`config.mk`:
```
export PLATFORM = ihp-sg13g2
export DESIGN_NAME = wm_run_seq
export DESIGN_NICKNAME = d
export VERILOG_FILES = /design/src/rtl/wm_run_seq.sv
export SDC_FILE = /design/constraint.sdc
export NUM_CORES = 1
export LEC_CHECK = 0
export ABC_AREA = 1
export BUFFER_PORTS_ARGS = -buffer_cell sg13g2_buf_4
export CAP_MARGIN = 20
export CORE_MARGIN = 24
export CORE_UTILIZATION = 56
export DETAILED_ROUTE_END_ITERATION = 10
export PLACE_DENSITY = 0.92
export RECOVER_POWER = 100
export SLEW_MARGIN = 40
export SYNTH_ARGS = -nofsm -noshare
export SYNTH_HDL_FRONTEND = slang
export SYNTH_SLANG_ARGS = --single-unit
```
`constraint.sdc`:
```
create_clock -name clk -period 2.1 [get_ports clk]
set_clock_uncertainty 0.2 [all_clocks]
set_input_delay 0.315 -clock clk [delete_from_list [all_inputs] [get_ports clk]]
set_output_delay 0.315 -clock clk [all_outputs]
set_load 0.02 [all_outputs]
```
`src/rtl/wm_run_seq.sv`:
```
// Washing-machine run sequencer.
// Steps through fill / wash / drain / rinse / dry from settings latched at
// start, counts phase time on the 1 s tick, and drives the valve, drain and
// motor enables plus panel status. Every output is a flop so the actuator
// lines never glitch on a state change.
module wm_run_seq #(
  parameter int FILL_TIMEOUT = 120,
  parameter int DRAIN_SEC    = 10
) (
  input  logic       clk,
  input  logic       rstn,
  input  logic       tick_1s,
  input  logic       start,
  input  logic       stop,
  input  logic [7:0] wash_sec,
  input  logic [7:0] rinse_sec,
  input  logic [7:0] dry_sec,
  input  logic [1:0] repeat_num,
  input  logic [7:0] water_target,
  input  logic       us_dist_en,
  input  logic [7:0] us_dist,
  output logic       valve_on,
  output logic       drain_on,
  output logic       motor_on,
  output logic [2:0] phase,
  output logic [7:0] remain,
  output logic       busy,
  output logic       done_pulse,
  output logic       err
);

  localparam logic [2:0] S_IDLE  = 3'd0;
  localparam logic [2:0] S_FILL  = 3'd1;
  localparam logic [2:0] S_WASH  = 3'd2;
  localparam logic [2:0] S_DRAIN = 3'd3;
  localparam logic [2:0] S_RINSE = 3'd4;
  localparam logic [2:0] S_DRY   = 3'd5;
  localparam logic [2:0] S_DONE  = 3'd6;
  localparam logic [2:0] S_ERROR = 3'd7;

  localparam logic [7:0] FILL_T8  = 8'(FILL_TIMEOUT);
  localparam logic [7:0] DRAIN_T8 = 8'(DRAIN_SEC);

  logic [2:0] state_q, state_d;
  logic [7:0] remain_q, remain_d;
  logic [7:0] wash_q, wash_d;
  logic [7:0] rinse_q, rinse_d;
  logic [7:0] dry_q, dry_d;
  logic [1:0] rep_q, rep_d;
  logic [7:0] target_q, target_d;
  logic [1:0] rinse_cnt_q, rinse_cnt_d;
  logic [2:0] naf_q, naf_d;
  logic       armed_q;
  logic       valve_q, valve_d;
  logic       drain_q, drain_d;
  logic       motor_q, motor_d;
  logic       busy_q, busy_d;
  logic       done_q, done_d;
  logic       err_q, err_d;

  logic       start_ok_s;
  logic       full_s;
  logic [1:0] eff_rep_s;
  logic       entering_s;
  logic       timed_s;
  logic [7:0] entry_dur_s;

  // A start that coincides with reset release is not acted on: armed_q is
  // still low in that first cycle.
  assign start_ok_s = start & armed_q;
  assign full_s     = us_dist_en & (us_dist <= target_q);
  assign eff_rep_s  = (rep_q == 2'd0) ? 2'd1 : rep_q;
  assign entering_s = (state_d != state_q);
  assign timed_s    = (state_q >= S_FILL) && (state_q <= S_DRY);

  // Next state, settings latch, rinse bookkeeping; stop overrides everything.
  always_comb begin
    state_d     = state_q;
    wash_d      = wash_q;
    rinse_d     = rinse_q;
    dry_d       = dry_q;
    rep_d       = rep_q;
    target_d    = target_q;
    rinse_cnt_d = rinse_cnt_q;
    naf_d       = naf_q;
    if (stop) begin
      state_d = S_IDLE;
    end else begin
      case (state_q)
        S_IDLE: begin
          if (start_ok_s) begin
            wash_d      = wash_sec;
            rinse_d     = rinse_sec;
            dry_d       = dry_sec;
            rep_d       = repeat_num;
            target_d    = water_target;
            rinse_cnt_d = 2'd0;
            naf_d       = S_WASH;
            state_d     = S_FILL;
          end else begin
            state_d = S_IDLE;
          end
        end
        S_FILL: begin
          // A full reading beats a timeout seen in the same cycle.
          if (full_s) begin
            state_d = naf_q;
          end else if (remain_q == 8'd0) begin
            state_d = S_ERROR;
          end else begin
            state_d = S_FILL;
          end
        end
        S_WASH, S_RINSE: begin
          if (remain_q == 8'd0) begin
            state_d = S_DRAIN;
          end else begin
            state_d = state_q;
          end
        end
        S_DRAIN: begin
          if (remain_q == 8'd0) begin
            if (rinse_cnt_q < eff_rep_s) begin
              naf_d   = S_RINSE;
              state_d = S_FILL;
            end else begin
              state_d = S_DRY;
            end
          end else begin
            state_d = S_DRAIN;
          end
        end
        S_DRY: begin
          if (remain_q == 8'd0) begin
            state_d = S_DONE;
          end else begin
            state_d = S_DRY;
          end
        end
        S_DONE: begin
          if (start_ok_s) begin
            state_d = S_IDLE;
          end else begin
            state_d = S_DONE;
          end
        end
        S_ERROR: begin
          state_d = S_ERROR;
        end
        default: begin
          state_d = S_IDLE;
        end
      endcase
      // Each refill heading into a rinse counts as one rinse pass.
      if ((state_d == S_FILL) && (state_q != S_FILL) && (naf_d == S_RINSE)) begin
        rinse_cnt_d = rinse_cnt_q + 2'd1;
      end else begin
        rinse_cnt_d = rinse_cnt_d;
      end
    end
  end

  // Duration loaded into the countdown when a state is entered.
  always_comb begin
    entry_dur_s = 8'd0;
    case (state_d)
      S_FILL:  entry_dur_s = FILL_T8;
      S_WASH:  entry_dur_s = wash_q;
      S_DRAIN: entry_dur_s = DRAIN_T8;
      S_RINSE: entry_dur_s = rinse_q;
      S_DRY:   entry_dur_s = dry_q;
      default: entry_dur_s = 8'd0;
    endcase
  end

  // Countdown: load on entry (so an entry-cycle tick is dropped), then
  // decrement on each tick, saturating at zero.
  always_comb begin
    remain_d = remain_q;
    if (stop) begin
      remain_d = 8'd0;
    end else if (entering_s) begin
      remain_d = entry_dur_s;
    end else if (tick_1s && timed_s && (remain_q != 8'd0)) begin
      remain_d = remain_q - 8'd1;
    end else begin
      remain_d = remain_q;
    end
  end

  // Output values for the state being entered, registered with it.
  always_comb begin
    valve_d = (state_d == S_FILL);
    drain_d = (state_d == S_DRAIN) || (state_d == S_DRY);
    motor_d = (state_d == S_WASH) || (state_d == S_RINSE) || (state_d == S_DRY);
    busy_d  = (state_d >= S_FILL) && (state_d <= S_DRY);
    done_d  = (state_d == S_DONE) && (state_q != S_DONE);
    err_d   = (state_d == S_ERROR);
  end

  // State, settings and output registers with asynchronous clear.
  always_ff @(posedge clk or negedge rstn) begin
    if (!rstn) begin
      state_q     <= S_IDLE;
      remain_q    <= 8'd0;
      wash_q      <= 8'd0;
      rinse_q     <= 8'd0;
      dry_q       <= 8'd0;
      rep_q       <= 2'd0;
      target_q    <= 8'd0;
      rinse_cnt_q <= 2'd0;
      naf_q       <= S_IDLE;
      armed_q     <= 1'b0;
      valve_q     <= 1'b0;
      drain_q     <= 1'b0;
      motor_q     <= 1'b0;
      busy_q      <= 1'b0;
      done_q      <= 1'b0;
      err_q       <= 1'b0;
    end else begin
      state_q     <= state_d;
      remain_q    <= remain_d;
      wash_q      <= wash_d;
      rinse_q     <= rinse_d;
      dry_q       <= dry_d;
      rep_q       <= rep_d;
      target_q    <= target_d;
      rinse_cnt_q <= rinse_cnt_d;
      naf_q       <= naf_d;
      armed_q     <= 1'b1;
      valve_q     <= valve_d;
      drain_q     <= drain_d;
      motor_q     <= motor_d;
      busy_q      <= busy_d;
      done_q      <= done_d;
      err_q       <= err_d;
    end
  end

  assign phase      = state_q;
  assign remain     = remain_q;
  assign valve_on   = valve_q;
  assign drain_on   = drain_q;
  assign motor_on   = motor_q;
  assign busy       = busy_q;
  assign done_pulse = done_q;
  assign err        = err_q;

endmodule

```
# Yosys cells after proc, flatten, opt, wreduce, memory -nomap -nowiden
# Cells that the tools add are included.
[totals]
ff_bits = 57
input_bits = 48
out_inout_bits = 17
wordCells = 90
[op_classes]
add_sub_neg = 2
order_cmp = 6
eq_ne = 19
muxes = 24
bitwise = 3
n_reduce_logical = 20
[op_table]
columns = ["cell", "count"]
rows = [
  ["$pmux W8 S5", 1],
  ["$mux W3", 12],
  ["$eq A3 B3 Y1 const B", 9],
  ["$mux W8", 3],
  ["$pmux W3 S7", 1],
  ["$eq A3 B2 Y1 const B", 4],
  ["$mux W2", 5],
  ["$eq A3 B1 Y1 const B", 3],
  ["$le A8 B8 Y1", 1],
  ["$logic_not A8 Y1", 1],
  ["$reduce_bool A8 Y1", 1],
  ["$sub A8 B1 Y8 const B", 1],
  ["$logic_and A1 B1 Y1", 7],
  ["$ge A3 B1 Y1 const B", 2],
  ["$le A3 B3 Y1 const B", 2],
  ["$pmux W3 S2", 1],
  ["$reduce_and A3 Y1", 2],
  ["$reduce_bool A2 Y1", 2],
  ["$logic_not A3 Y1", 1],
  ["$logic_or A1 B1 Y1", 3],
  ["$ne A3 B1 Y1 const B", 1],
  ["$ne A3 B3 Y1", 1],
  ["$ne A3 B3 Y1 const B", 1],
  ["$reduce_bool A3 Y1", 1],
  ["7 further kinds", 8],
]

# Depth between registers and ports, before layout
# Gate-level depths: netlist of the first run.
[depth]
ltp_word = 12
depth_mapped = 22

# Worst setup path after synthesis of the first run
# No wires, ideal clock.
[synth_path]
path_type = "register -> register"
startpoint = "register remain_q[0], in the netlist remain[0]"
endpoint = "register remain_q[0], in the netlist remain[0]"
setup_ns = 0.117
t_arrival_ns = 1.710
required_time_ns = 1.783
path_slack_ns = 0.073
stages_incl_launch_ff = 19
path_buffers = 0
cell_sequence = "dfrbpq_1 > nor2_2 > nand3_1 > nor2_2 > nand2b_2 > nor2_2 > nand2_2 > inv_2 > nor2_1 > nor3_1 > nand2_1 > nand2_2 > xnor2_1 > nand2b_2 > nor2_2 > inv_2 > nand2_1 > nand3_1 > nand2_1"
[synth_between]
elab_chain_len = 10
[synth_rtl]
columns = ["item", "line_no", "source"]
rows = [
  ["start: declaration", "45", "logic [7:0] remain_q, remain_d;"],
  ["start signal: assignment", "222", "remain_q <= remain_d;"],
  ["$logic_not A8 Y1", "--", ""],
  ["$mux W3", "108", "end else if (remain_q == 8'd0) begin"],
  ["$mux W3", "106", "if (full_s) begin"],
  ["$pmux W3 S7", "89", "case (state_q)"],
  ["$mux W3 (2 in series)", "86", "if (stop) begin"],
  ["$eq A3 B3 Y1, or another cell as far along", "166", "case (state_d)"],
  ["$pmux W8 S5", "166", ""],
  ["$mux W8", "182", "end else if (entering_s) begin"],
  ["$mux W8", "180", "if (stop) begin"],
]
# Several ways; a longest one is shown, not always the timed one. The select of a mux whose other input is x is not followed.
# A chain may end at the register's enable or synchronous reset.

# Worst setup path in the final report of the first run
[layout_path]
startpoint = "register remain_q[0], in the netlist remain[0]"
endpoint = "register remain_q[4], in the netlist remain[4]"
# The elaborated chain is that of the path after synthesis.

==> results of run 1 <==
-- cells in the final DEF (no fill, tap or decap) --
master | Yosys | routed
nand2_2 | 4 | 8
nor4_2 | 1 | 1
nor3_2 | 0 | 1
tiehi | 1 | 1
inv_1 | 40 | 44
nor3_1 | 13 | 12
buf_2 | 1 | 7
dfrbpq_2 | 0 | 3
a21oi_2 | 1 | 1
buf_4 | 0 | 59
a21oi_1 | 16 | 16
nor2_2 | 7 | 8
nand4_1 | 1 | 1
inv_2 | 2 | 5
nand2b_2 | 2 | 2
nand2b_1 | 6 | 6
nand3_1 | 30 | 30
o21ai_1 | 15 | 15
nor2b_1 | 12 | 12
xor2_1 | 5 | 5
mux2_1 | 28 | 28
dlygate4sd3_1 | 0 | 36
a22oi_1 | 2 | 2
a21o_1 | 1 | 1
buf_8 | 0 | 17
xnor2_1 | 6 | 6
dfrbpq_1 | 57 | 54
nor2_1 | 26 | 25
buf_1 | 5 | 62
nand2_1 | 76 | 72
-- report_power, final --
part	internal (mW)	switching, mW
Clock	0.583	0.327
Sequential	1.99	0.167
Combinational	0.643	0.712
Total	3.21	1.21
-- metal layers --
metal   part of all wire, %  track usage, %  wire (µm)
Metal2                   53           24.99       7532
Metal3                   38           12.12       5413
Metal4                  8.3          0.5479       1176
Metal5                    0               0          0
-- per-stage QoR --
step / setup slack [ps] / utilization, % / TNS [ps] / hold slack [ps]
finish: -93.51 / 84.54 / -493.8 / 82.60
global route: -238.4 / 84.54 / -1836 / 102.2
CTS: 18.50 / 84.25 / 0 / 14.02
detailed placement: -130.7 / 72.81 / -1014 / 73.76
global placement: -37.17 / 72.73 / -153.9 / 72.55
floorplan: 72.96 / - / 0 / 57.29
-- worst max-delay path by stage --
stage                          start   endpoint  slack (ps)  depth (start not counted)
final                      remain[0]  remain[4]         -90                         20
after global routing       remain[1]  remain[0]        -240                         19
after CTS                  remain[2]  remain[7]          20                         19
after detailed placement  us_dist[6]  remain[4]        -130                         21
after global placement    us_dist[6]  remain[5]         -40                         21
after floorplan            remain[0]  remain[0]          70                         18
-- what timing repair did --
action | in CTS | in global routing
pin swaps | 6 | 7
cloned | 0 | 0
setup buffers | 8 | 5
hold endpoints to repair | 37 | 3
hold buffers | 35 | 1
setup endpoints to repair | 8 | 13
resized for setup | 4 | 10
-- critical path, cell delays in order (launching register included) --
cell and delay [ps]:
dfrbpq_2 190, nor2_2 70, nand3_1 120, nor2_2 100, nand2b_2 70, nor2_2 70
nand2_2 110, nand2_2 50, nand2b_1 70, nor2_2 90, nand3_1 160, nand3_1 130
nand2_1 100, nand2_2 50, nand2b_2 60, nor2_2 100, buf_1 110, nand2_1 60
nor2b_1 80, nand2_1 50, nand2_1 50
-- flip-flops by register name (all words and copies together) (netlist names), 2 cells and up --
name and flops:
target_q 8, rep_q 2, phase 3, remain 8, rinse_q 8, wash_q 8
rinse_cnt_q 2, dry_q 8, naf_q 3
-- layout make-up --
cell class | instances | area, µm² | share of cell area (%)
sequential | 57 | 2798 | 35.25
multi-input combinational | 252 | 2498 | 31.47
timing repair buffer | 164 | 1967 | 24.78
clock buffer | 17 | 391.9 | 4.937
inverter | 42 | 237.7 | 2.994
clock inverter | 7 | 38.10 | 0.4800
tie | 1 | 7.258 | 0.09143
-- kinds of logic after synthesis --
family,count (synthesis)
AOI/OAI and AO/OA,35
xor gates and xnor gates,11
buffers and inverters,48
DFF,57
muxes,28
other,1
and+or+nand+nor,178
==> results_dict.tcl, run 1 <==
set metrics [dict create \
    leakagePower_nw 175.0 \
    grt_max_degree 17 \
    drc_errors 0 \
    tightest_slew_ps 404.8 \
    fillerInstances 287 \
    start_util_pct 59.11 \
    grt_pass1_wl_um 21510 \
    place.gp.congestion 0.5089 \
    cts_buffers 17 \
    power_density_nw_per_um2 556.7 \
    grt_usage_pct 9.015 \
    ys.flop_type "dfrbpq_1" \
    first_global_vias 3116 \
    avgSynthCellArea_um2 15.50 \
    min_to "naf_q[0]" \
    synth_comb_area_leader "simple AND/OR/NAND/NOR gates" \
    worstSkewPairLatency_ps 340 \
    wl_per_cell_um 26.15 \
    cap_violations 0 \
    cts.sinks 57 \
    r2r_end "remain[4]" \
    critical_path_class "flip-flop to flip-flop" \
    regToRegSetupSlack_ps -90 \
    routed_wl_um 14120 \
    startpoint_type "flip-flop" \
    drv_fanout 1 \
    num_io_pins 65 \
    setup_violations 8 \
    syn_nets 406 \
    yosysMostFrequentCell "nand2_1" \
    fin_crit_sh_pct 104.5 \
    grt_overflow 0 \
    max-slew-margin-rel_pct 83.86 \
    num_vias 3244 \
    yosysSeqAreaShare_pct 50.31 \
    clockRootBuffer "buf_4" \
    reg2reg_from "remain[0]" \
    row_count 25 \
    min_period_ps 2194 \
    synth_cells 358 \
    power.total_mw 4.419 \
    hold_path_class "flip-flop to flip-flop" \
    clockBufferDepth 2 \
    synthDominantCellAreaShare_pct 50.31 \
    dpl_cell_area_um2 6837 \
    syn_area_um2 5550 \
    violations "fanout limit, setup timing" \
    viasPerCell 6.007 \
    yosys_warnings 1 \
    hold_depth 2 \
    htree_num_levels 4 \
    synth-seq-cells 57 \
    drt.antenna.violating_nets 0 \
    stdcell_count 540 \
    ys_top_cells_by_area "dfrbpq_1 (50%), nand2_1 (9.9%), mux2_1 (9.2%)" \
    layout.nets 583 \
    cp.arrival_ps 2220 \
    synth-xor-area-share_pct 2.877 \
    dieArea_um2 21770 \
    diodes 0 \
    synth_area_leader_cell "dfrbpq_1" \
    synth_compound_area_share_pct 5.948 \
    dp_hpwl_um 9737 \
    taps 0 \
    clk_pin_slew_ps 30 \
    cp-end-kind "flip-flop" \
    status "finished, violations left" \
    yosys.area_share.simple_pct 26.58 \
    antenna_found_initial 0 \
    fmax_ghz 0.4559 \
    slew_violations 0 \
    rsz0062_at_grt "true" \
    portBuffers 64 \
    die_x_um 147.6 \
    cp.required_ps 2120 \
    min_from "naf_q[0]" \
    placedCellCount 467 \
    final_area_um2 7938 \
    layout-drive-gt1-share_pct 20.74 \
    die_y_um 147.6 \
    syn_to_final_growth_pct 43.02 \
    hold_viol 0 \
    reg2regPathDepth 20 \
    worst_slack_ps -93.51 \
    cts_tree "done" \
    core_region_area_um2 9390 \
    peakVddDrop_mv 4.293 \
    firstDrtPassIters 5 \
    drt_iter0_drc 279 \
    synthDistinctLibCells 25 \
    synth_common_cells "nand2_1 (76), dfrbpq_1 (57), inv_1 (40)" \
    worstPathMaxFanout 5 \
    synthMuxAreaShare_pct 9.153 \
]
Power figures use the tool's default switching activity.
==> run 2: changes to the inputs <==
Settings changed: CORE_UTILIZATION 56 to 45, PLACE_DENSITY 0.92 to 0.78.
==> run 2 against run 1 <==
Net effect:
- the flow still finishes with violations (fanout limit, setup timing)
- die area up 16%
- sequential cell count is the same
- first-iteration DRC count fell by 18%
- combinational power is 11% higher
- via count down 4.0%
- non-clock buffer count rose by 25
- setup slack better by 42 ps
- critical path depth unchanged
- final cell count grew 4.6%
- sequential power about the same
- clock power about the same
- hold slack worse by 41 ps
- critical endpoint is now remain[6]
==> results_dict.tcl, run 2 (synthesis gave the netlist of run 1 again) <==
set metrics [dict create \
    multiInputGateArea_um2 2542 \
    layout_common_cells "buf_1 (95), nand2_1 (69), dfrbpq_1 (55), buf_4 (51), inv_1 (45)" \
    grt_use_metal2_pct 18.83 \
    syn_to_final_growth_pct 46.68 \
    layout_commonest_cell "buf_1" \
    htree_num_levels 4 \
    drt_iter0_drc 228 \
    regToRegSetupSlack_ps -50 \
    grt.metal4_usage_pct 0.1403 \
    p_clk_share_pct 20.0 \
    grt_max_degree 17 \
    fmax_ghz 0.4648 \
    stdcell_count 565 \
    clockBufferDepth 2 \
    cts_buffers 17 \
    min_period_ps 2151 \
    die_y_um 159.1 \
    placedCellCount 460 \
    first_global_vias 3220 \
    worst_slack_ps -51.28 \
    clockRootBuffer "buf_4" \
    dp_hpwl_um 9268 \
    drc_errors 0 \
    power_density_nw_per_um2 560.4 \
    hold_path_class "input pin to flip-flop" \
    critical_path_class "flip-flop to flip-flop" \
    cts_tree "done" \
    peakVddDrop_mv 11.20 \
    cts.sinks 57 \
    start_util_pct 47.29 \
    tightest_slew_ps 346.4 \
    fillerInstances 558 \
    grt_usage_pct 7.344 \
    startpoint_type "flip-flop" \
    hold_ws_ps 41.18 \
    power_frac_seq_pct 46.9 \
    worstSkewPairLatency_ps 330 \
    viasPerCell 5.510 \
    routed_wl_um 13310 \
    status "finished, violations left" \
    max-slew-margin-rel_pct 86.18 \
    fin_setup_tns_ps -276.3 \
    violations "fanout limit, setup timing" \
    swShare_pct 26.97 \
    drv_fanout 1 \
    cp.arrival_ps 2170 \
    leakagePower_nw 291.5 \
    core_region_area_um2 11740 \
    hold_viol 0 \
    diodes 0 \
    grt-busiest-layer "Metal2" \
    fin_crit_sh_pct 102.4 \
    slew_violations 0 \
    row_count 28 \
    dieArea_um2 25300 \
    drt.antenna.violating_nets 0 \
    taps 0 \
    layout.nets 608 \
    firstDrtPassIters 5 \
    layout-drive-gt1-share_pct 19.82 \
    p_int_mw 3.331 \
    antenna_found_initial 0 \
    grt_pass1_wl_um 21000 \
    place.gp.congestion 0.5110 \
    num_vias 3113 \
    regArea_um2 2796 \
    rsz0062_at_grt "true" \
    cp-end-kind "flip-flop" \
    num_io_pins 65 \
    grt_overflow 0 \
    use_metal3_pct 11.27 \
    cp.required_ps 2110 \
    power.total_mw 4.562 \
    p_switching_mw 1.231 \
    worstPathMaxFanout 5 \
    cap_violations 0 \
    p_comb_share_pct 33.2 \
    wl_per_cell_um 23.56 \
    clk_pin_slew_ps 30 \
    setup_violations 8 \
    die_x_um 159.1 \
    portBuffers 64 \
]
==> run 2: power groups by stage <==
stage	Sequential (mW)	Clock [mW]	Combinational, mW
floorplan	2.15	0	0.737
global placement	2.14	0	1.17
detailed placement	2.15	0	1.20
CTS	2.14	0.922	1.45
global route	2.18	0.974	1.68
finish	2.14	0.911	1.51
==> run 2: path summary, 6_finish.rpt <==
kind	start	to	depth (start not counted)
hold reg to reg	naf_q[0]	naf_q[0]	2
max in group asynchronous	rstn	remain[3]	4
setup reg to reg	remain[1]	remain[6]	20
setup / recovery	remain[1]	remain[6]	20
min in group asynchronous	rstn	target_q[2]	2
hold / removal	stop	remain[5]	4
==> run 2: layout make-up <==
class / instances / share of cell area (%)
clock inverters: 7 / 0.4680
clock buffers: 17 / 4.814
multi-input cells: 252 / 31.22
flip-flops and latches: 57 / 34.34
tie cells: 1 / 0.08915
inverters: 42 / 2.942
repair buffers: 189 / 26.12
==> run 2: through the flow <==
step           setup WS [ps]  instance area [µm²]  util (%)
2_1_floorplan          72.96                 5550         -
3_3_place_gp          -1.750                 6826     58.16
3_5_place_dp          -139.9                 6826     58.16
4_1_cts                10.84                 8145     69.40
5_1_grt               -194.9                 8141     69.37
6_report              -51.28                 8141     69.37
==> run 2: worst max-delay path: stages, from the launching register on <==
cell and delay [ps]:
dfrbpq_2 190, nor2_2 60, nand3_1 130, nor2_2 100
nand2b_2 70, nor2_2 70, nand2_2 100, nand2_2 50
nand2b_1 70, nor2_2 90, nand3_1 140, nand3_1 130
nand2_2 80, nand2_1 60, nand2b_2 60, buf_1 80
buf_4 90, nor3_1 120, nor2_1 60, nand3_1 40
nand2_1 40
==> run 2: per-layer routing <==
metal	wire (µm)	up-vias
Metal5	0	-
Metal1	-	1620
Metal3	5509	113
Metal2	7202	1380
Metal4	599	0
==> run 2: timing repair <==
action	4_1_cts	5_1_grt
endpoints found under the hold margin	38	0
hold buffers	35	0
setup buffers	42	11
pin swaps	9	14
resized for setup	3	21
setup endpoints to repair	8	12
